--- src/rtl/sub_resp_pipe_if.sv ---
// Operand/result handshake bundle for sub_resp_pipe.
// The slave modport is the pipe itself; the master modport is the driver/consumer side.
interface sub_resp_pipe_if #(
    parameter int WIDTH = 8
);
    logic [WIDTH-1:0] in1;
    logic [WIDTH-1:0] in2;
    logic             in_valid;
    logic             in_ready;
    logic [WIDTH-1:0] out;
    logic             borrow;
    logic             out_valid;
    logic             out_ready;

    modport slave (
        input  in1, in2, in_valid, out_ready,
        output in_ready, out, borrow, out_valid
    );

    modport master (
        output in1, in2, in_valid, out_ready,
        input  in_ready, out, borrow, out_valid
    );
endinterface

--- src/rtl/sub_resp_pipe.sv ---
// Two-stage valid/ready subtractor (in1 - in2) with borrow flag and completed-handshake counter.
// Build macro SUB_SAT_EN: when defined, underflowing results clamp to zero instead of wrapping.
module sub_resp_pipe #(
    parameter int WIDTH = 8,
    parameter int CNT_W = 16
) (
    input  logic             clk,
    input  logic             rst,
    sub_resp_pipe_if.slave   bus,
    output logic [CNT_W-1:0] txn_cnt
);
    logic [WIDTH-1:0] s1_a_q, s1_a_d;
    logic [WIDTH-1:0] s1_b_q, s1_b_d;
    logic             s1_valid_q, s1_valid_d;
    logic [WIDTH-1:0] out_q, out_d;
    logic             borrow_q, borrow_d;
    logic             out_valid_q, out_valid_d;
    logic [CNT_W-1:0] cnt_q, cnt_d;
    logic [WIDTH:0]   diff;
    logic             stall;

    assign stall = out_valid_q && !bus.out_ready;
    // Zero-extended subtraction: the top bit is set exactly when s1_a < s1_b.
    assign diff  = {1'b0, s1_a_q} - {1'b0, s1_b_q};

    always_comb begin
        s1_a_d      = s1_a_q;
        s1_b_d      = s1_b_q;
        s1_valid_d  = s1_valid_q;
        out_d       = out_q;
        borrow_d    = borrow_q;
        out_valid_d = out_valid_q;
        cnt_d       = cnt_q;

        if (!stall) begin
            s1_a_d      = bus.in1;
            s1_b_d      = bus.in2;
            s1_valid_d  = bus.in_valid;
            borrow_d    = diff[WIDTH];
            out_valid_d = s1_valid_q;
`ifdef SUB_SAT_EN
            out_d       = diff[WIDTH] ? '0 : diff[WIDTH-1:0];
`else
            out_d       = diff[WIDTH-1:0];
`endif
        end

        if (out_valid_q && bus.out_ready) begin
            cnt_d = cnt_q + {{(CNT_W-1){1'b0}}, 1'b1};
        end
    end

    always_ff @(posedge clk or posedge rst) begin
        if (rst) begin
            s1_a_q      <= '0;
            s1_b_q      <= '0;
            s1_valid_q  <= 1'b0;
            out_q       <= '0;
            borrow_q    <= 1'b0;
            out_valid_q <= 1'b0;
            cnt_q       <= '0;
        end else begin
            s1_a_q      <= s1_a_d;
            s1_b_q      <= s1_b_d;
            s1_valid_q  <= s1_valid_d;
            out_q       <= out_d;
            borrow_q    <= borrow_d;
            out_valid_q <= out_valid_d;
            cnt_q       <= cnt_d;
        end
    end

    // in_ready is combinational on out_ready so a draining consumer frees the pipe the same cycle.
    assign bus.in_ready  = !stall;
    assign bus.out       = out_q;
    assign bus.borrow    = borrow_q;
    assign bus.out_valid = out_valid_q;
    assign txn_cnt       = cnt_q;
endmodule

--- src/flat_wrapper.sv ---
// flat-port wrapper written by rule: the top's interface ports become plain ports
module sub_resp_pipe_flat 
#(
    parameter int WIDTH = 8,
    parameter int CNT_W = 16
)
  (clk, rst, txn_cnt, bus_in1, bus_in2, bus_in_valid, bus_out_ready, bus_in_ready, bus_out, bus_borrow, bus_out_valid);
  sub_resp_pipe_if #(.WIDTH(WIDTH)) bus_i ();
  input  logic clk;
  input  logic rst;
  output logic [CNT_W-1:0] txn_cnt;
  input wire logic [$bits(bus_i.in1)-1:0] bus_in1;
  input wire logic [$bits(bus_i.in2)-1:0] bus_in2;
  input wire logic [$bits(bus_i.in_valid)-1:0] bus_in_valid;
  input wire logic [$bits(bus_i.out_ready)-1:0] bus_out_ready;
  output wire logic [$bits(bus_i.in_ready)-1:0] bus_in_ready;
  output wire logic [$bits(bus_i.out)-1:0] bus_out;
  output wire logic [$bits(bus_i.borrow)-1:0] bus_borrow;
  output wire logic [$bits(bus_i.out_valid)-1:0] bus_out_valid;
  assign bus_i.in1 = bus_in1;
  assign bus_i.in2 = bus_in2;
  assign bus_i.in_valid = bus_in_valid;
  assign bus_i.out_ready = bus_out_ready;
  assign bus_in_ready = bus_i.in_ready;
  assign bus_out = bus_i.out;
  assign bus_borrow = bus_i.borrow;
  assign bus_out_valid = bus_i.out_valid;
  sub_resp_pipe #(.WIDTH(WIDTH), .CNT_W(CNT_W)) u_core (.clk(clk), .rst(rst), .bus(bus_i), .txn_cnt(txn_cnt));
endmodule
--- config.mk ---
export PLATFORM = ihp-sg13g2
export DESIGN_NAME = sub_resp_pipe_flat
export DESIGN_NICKNAME = d
export VERILOG_FILES = /design/src/rtl/sub_resp_pipe_if.sv /design/src/rtl/sub_resp_pipe.sv /design/src/flat_wrapper.sv
export SDC_FILE = /design/constraint.sdc
export NUM_CORES = 1
export LEC_CHECK = 0
export BUFFER_PORTS_ARGS = -buffer_cell sg13g2_buf_2
export CAP_MARGIN = 10
export CORE_MARGIN = 20
export CORE_UTILIZATION = 60
export CTS_BUF_LIST = sg13g2_buf_8
export DETAILED_ROUTE_END_ITERATION = 8
export PLACE_DENSITY = 0.88
export SYNTH_ARGS = -nofsm -noshare
export SYNTH_HDL_FRONTEND = slang
export SYNTH_SLANG_ARGS = --single-unit
--- constraint.sdc ---
create_clock -name clk -period 3.73 [get_ports clk]
set_clock_uncertainty 0.15 [all_clocks]
set_input_delay 0.746 -clock clk [delete_from_list [all_inputs] [get_ports clk]]
set_output_delay 0.746 -clock clk [all_outputs]
set_load 0.05 [all_outputs]
==> results.json <==
{
  "yosysSeqAreaShare": 0.560,
  "end_kind": "output pin",
  "layout_worst_path_cycle_share": 0.564,
  "switchingPower_uw": 380,
  "cts_tree": "built",
  "slowest_stage": "nor2b_1",
  "drv_fanout": 0,
  "combinationalPowerShare": 0.230,
  "grtUsagemetal4": 0,
  "synth-seq-cells": 43,
  "path_cells": "buf_2 > nor2b_1 > inv_1 > buf_2",
  "finalHoldViolCount": 0,
  "p_sw_frac": 0.270,
  "grt_pass1_vias": 1567,
  "yosysTopAreaCell": "dfrbpq_1",
  "clock-root-buffer": "buf_8",
  "grt_util_metal3": 0.0950,
  "postCtsSetupRepairBufs": 0,
  "min_from": "u_core.s1_valid_q",
  "gp_congestion": 0.505,
  "worstSkewPairLatency_ps": 170,
  "cts_resized": 0,
  "grt_usage": 0.0675,
  "grt_use_metal2": 0.187,
  "fin_nets": 291,
  "start_util": 0.633,
  "outcome": "completed",
  "p_per_area_nw_per_um2": 314,
  "leakagePower_nw": 121,
  "antenna_left": 0,
  "reg2reg_to": "u_core.txn_cnt[15]",
  "grt_antenna_before_repair": 0,
  "hold_depth": 1,
  "worstMarginPinSlew_ps": 379,
  "nFillCells": 256,
  "wirelength_um": 6600,
  "grt_pass1_wl_um": 10300,
  "relSlewSlack": 0.849,
  "path_clk_slew_ps": 30,
  "gr-total-overflow": 0,
  "fmax_ghz": 0.475,
  "fp.dieH_um": 119,
  "synth_cell_types": 24,
  "yosysWarningCount": 1,
  "num_rows": 20,
  "whs_endpoint": "u_core.bus.out_valid",
  "syn_inst": 205,
  "placed_cell_area_um2": 4250,
  "startpoint_type": "input port",
  "worstHoldPathType": "reg2reg",
  "critical-path-max-stage-delay_ps": 160,
  "dieArea_um2": 14200,
  "stdcell_area_um2": 4490,
  "r2r-start": "u_core.bus.out_valid",
  "power.total_mw": 1.41,
  "firstDrtPassIters": 4,
  "cap_viol_max_count": 0,
  "clock_path_buffers": 2,
  "drt-initial-drc-count": 93,
  "cts_sinks": 43,
  "reg2reg_slack_ps": 2260,
  "drive_above_1_share": 0.204,
  "grt_max_degree": 9,
  "grt_setup_unrepaired": "no",
  "ios": 47,
  "path_max_fanout": 5,
  "top_usage_layer": "Metal2",
  "ir_drop_mv": 2.09,
  "setup_violations": 0,
  "synth.most_common_cell": "dfrbpq_1",
  "core_area_um2": 5950,
  "fin_crit_ps": 2100,
  "synth_top_area_share": 0.560,
  "area_delta_synth_final_pct": 19.2,
  "die_width_um": 119,
  "cpMostUsedCell": "buf_2",
  "netlist_area_um2": 3760,
  "yosys-top-cells-area": "dfrbpq_1, xnor2_1, mux2_1, nand2_1, o21ai_1",
  "p_clk_frac": 0.212,
  "tns_ps": 0,
  "tap-cell-count": 0,
  "syn_nets": 225,
  "synth_ff_type": "dfrbpq_1",
  "required_ps": 2830,
  "p_int_mw": 1.03,
  "ctsHtreeMaxLevel": 3,
  "synthTopCellsByCount": "dfrbpq_1, nand2_1, xnor2_1",
  "vias": 1594,
  "slew_violations": 0,
  "n_antenna_cell": 0,
  "io_buffers": 46,
  "remaining_drc_errors": 0,
  "p_seq_frac": 0.559,
  "arrival_ps": 1210,
  "numCtsBuffers": 9,
  "detail_route.wl_per_cell_um": 24.1,
  "hpwlAfterDp_um": 5090,
  "path_class": "in2out",
  "syn_avg_cell_area_um2": 18.4,
  "cts_hold_buf": 0,
  "ff2ff_path_depth": 4,
  "via_per_inst": 5.82
}
==> metrics by stage <==
step | setup WS [ps] | utilization | instances | hold slack [ps]
6_report | 1630 | 0.754 | 274 | 128
2_1_floorplan | 1560 | - | 205 | 113
3_3_place_gp | 1620 | 0.714 | 260 | 117
5_1_grt | 1550 | 0.754 | 274 | 144
3_5_place_dp | 1610 | 0.714 | 260 | 129
4_1_cts | 1610 | 0.754 | 274 | 130
==> power by group through the flow <==
stage / Clock (mW) / Sequential [mW] / Combinational, mW
after global placement: 0 / 0.788 / 0.316
after CTS: 0.305 / 0.788 / 0.327
after global routing: 0.318 / 0.796 / 0.348
final: 0.298 / 0.787 / 0.324
after detailed placement: 0 / 0.792 / 0.324
after floorplan: 0 / 0.890 / 0.125
==> routing by layer <==
metal   wire [µm]  vias to the layer above
Metal5          0                        -
Metal4        213                        0
Metal3       2700                       36
Metal2       3680                      684
Metal1          -                      874
==> flip-flops by register name (all words and copies together) (netlist names) <==
signal	cells
u_core.bus.borrow	1
u_core.bus.out	8
u_core.bus.out_valid	1
u_core.s1_a_q	8
u_core.s1_b_q	8
u_core.s1_valid_q	1
u_core.txn_cnt	16
==> cell families (layout without fill, tap and decap cells) <==
| logic type | Yosys count | in the layout | share of synthesized area |
|---|---|---|---|
| compound gates | 32 | 32 | 0.0882 |
| xor+xnor | 24 | 24 | 0.0925 |
| flops | 43 | 43 | 0.560 |
| buf+inv | 17 | 86 | 0.0265 |
| mux | 11 | 11 | 0.0530 |
| simple gates | 78 | 78 | 0.180 |
==> cells in the final DEF, fill, tap and decap left out, types with 7 or more instances in the layout <==
cell,netlist,final
nor2b_1,9,9
buf_8,0,9
nand2b_1,9,9
nor2_1,10,10
mux2_1,11,11
a21oi_1,7,7
o21ai_1,15,15
buf_2,0,46
nand2_1,23,23
buf_1,4,13
xnor2_1,20,20
nand3_1,11,11
dfrbpq_1,43,43
inv_1,13,18
==> critical path, delay by kind of cell <==
family	cells	cell delay [ps]
and+or+nand+nor	1	160
buffers and inverters	3	300
==> cell type report <==
| class | instances | area, µm² | share of cell area |
|---|---|---|---|
| flip-flops and latches | 43 | 2110 | 0.469 |
| multi-input cells | 145 | 1560 | 0.347 |
| repair buffers | 59 | 512 | 0.114 |
| clock buffers | 9 | 212 | 0.0473 |
| inverters | 13 | 70.8 | 0.0158 |
| clock inverters | 5 | 27.2 | 0.00607 |
==> worst max-delay path by stage <==
stage / startpoint / end / cells past startpoint
after floorplan: bus_out_ready / bus_in_ready / 3
after global placement: bus_out_ready / bus_in_ready / 4
after detailed placement: bus_out_ready / bus_in_ready / 4
after CTS: bus_out_ready / bus_in_ready / 4
after global routing: bus_out_ready / bus_in_ready / 4
final: bus_out_ready / bus_in_ready / 4
Note: power is estimated with default switching activity, not from simulation.
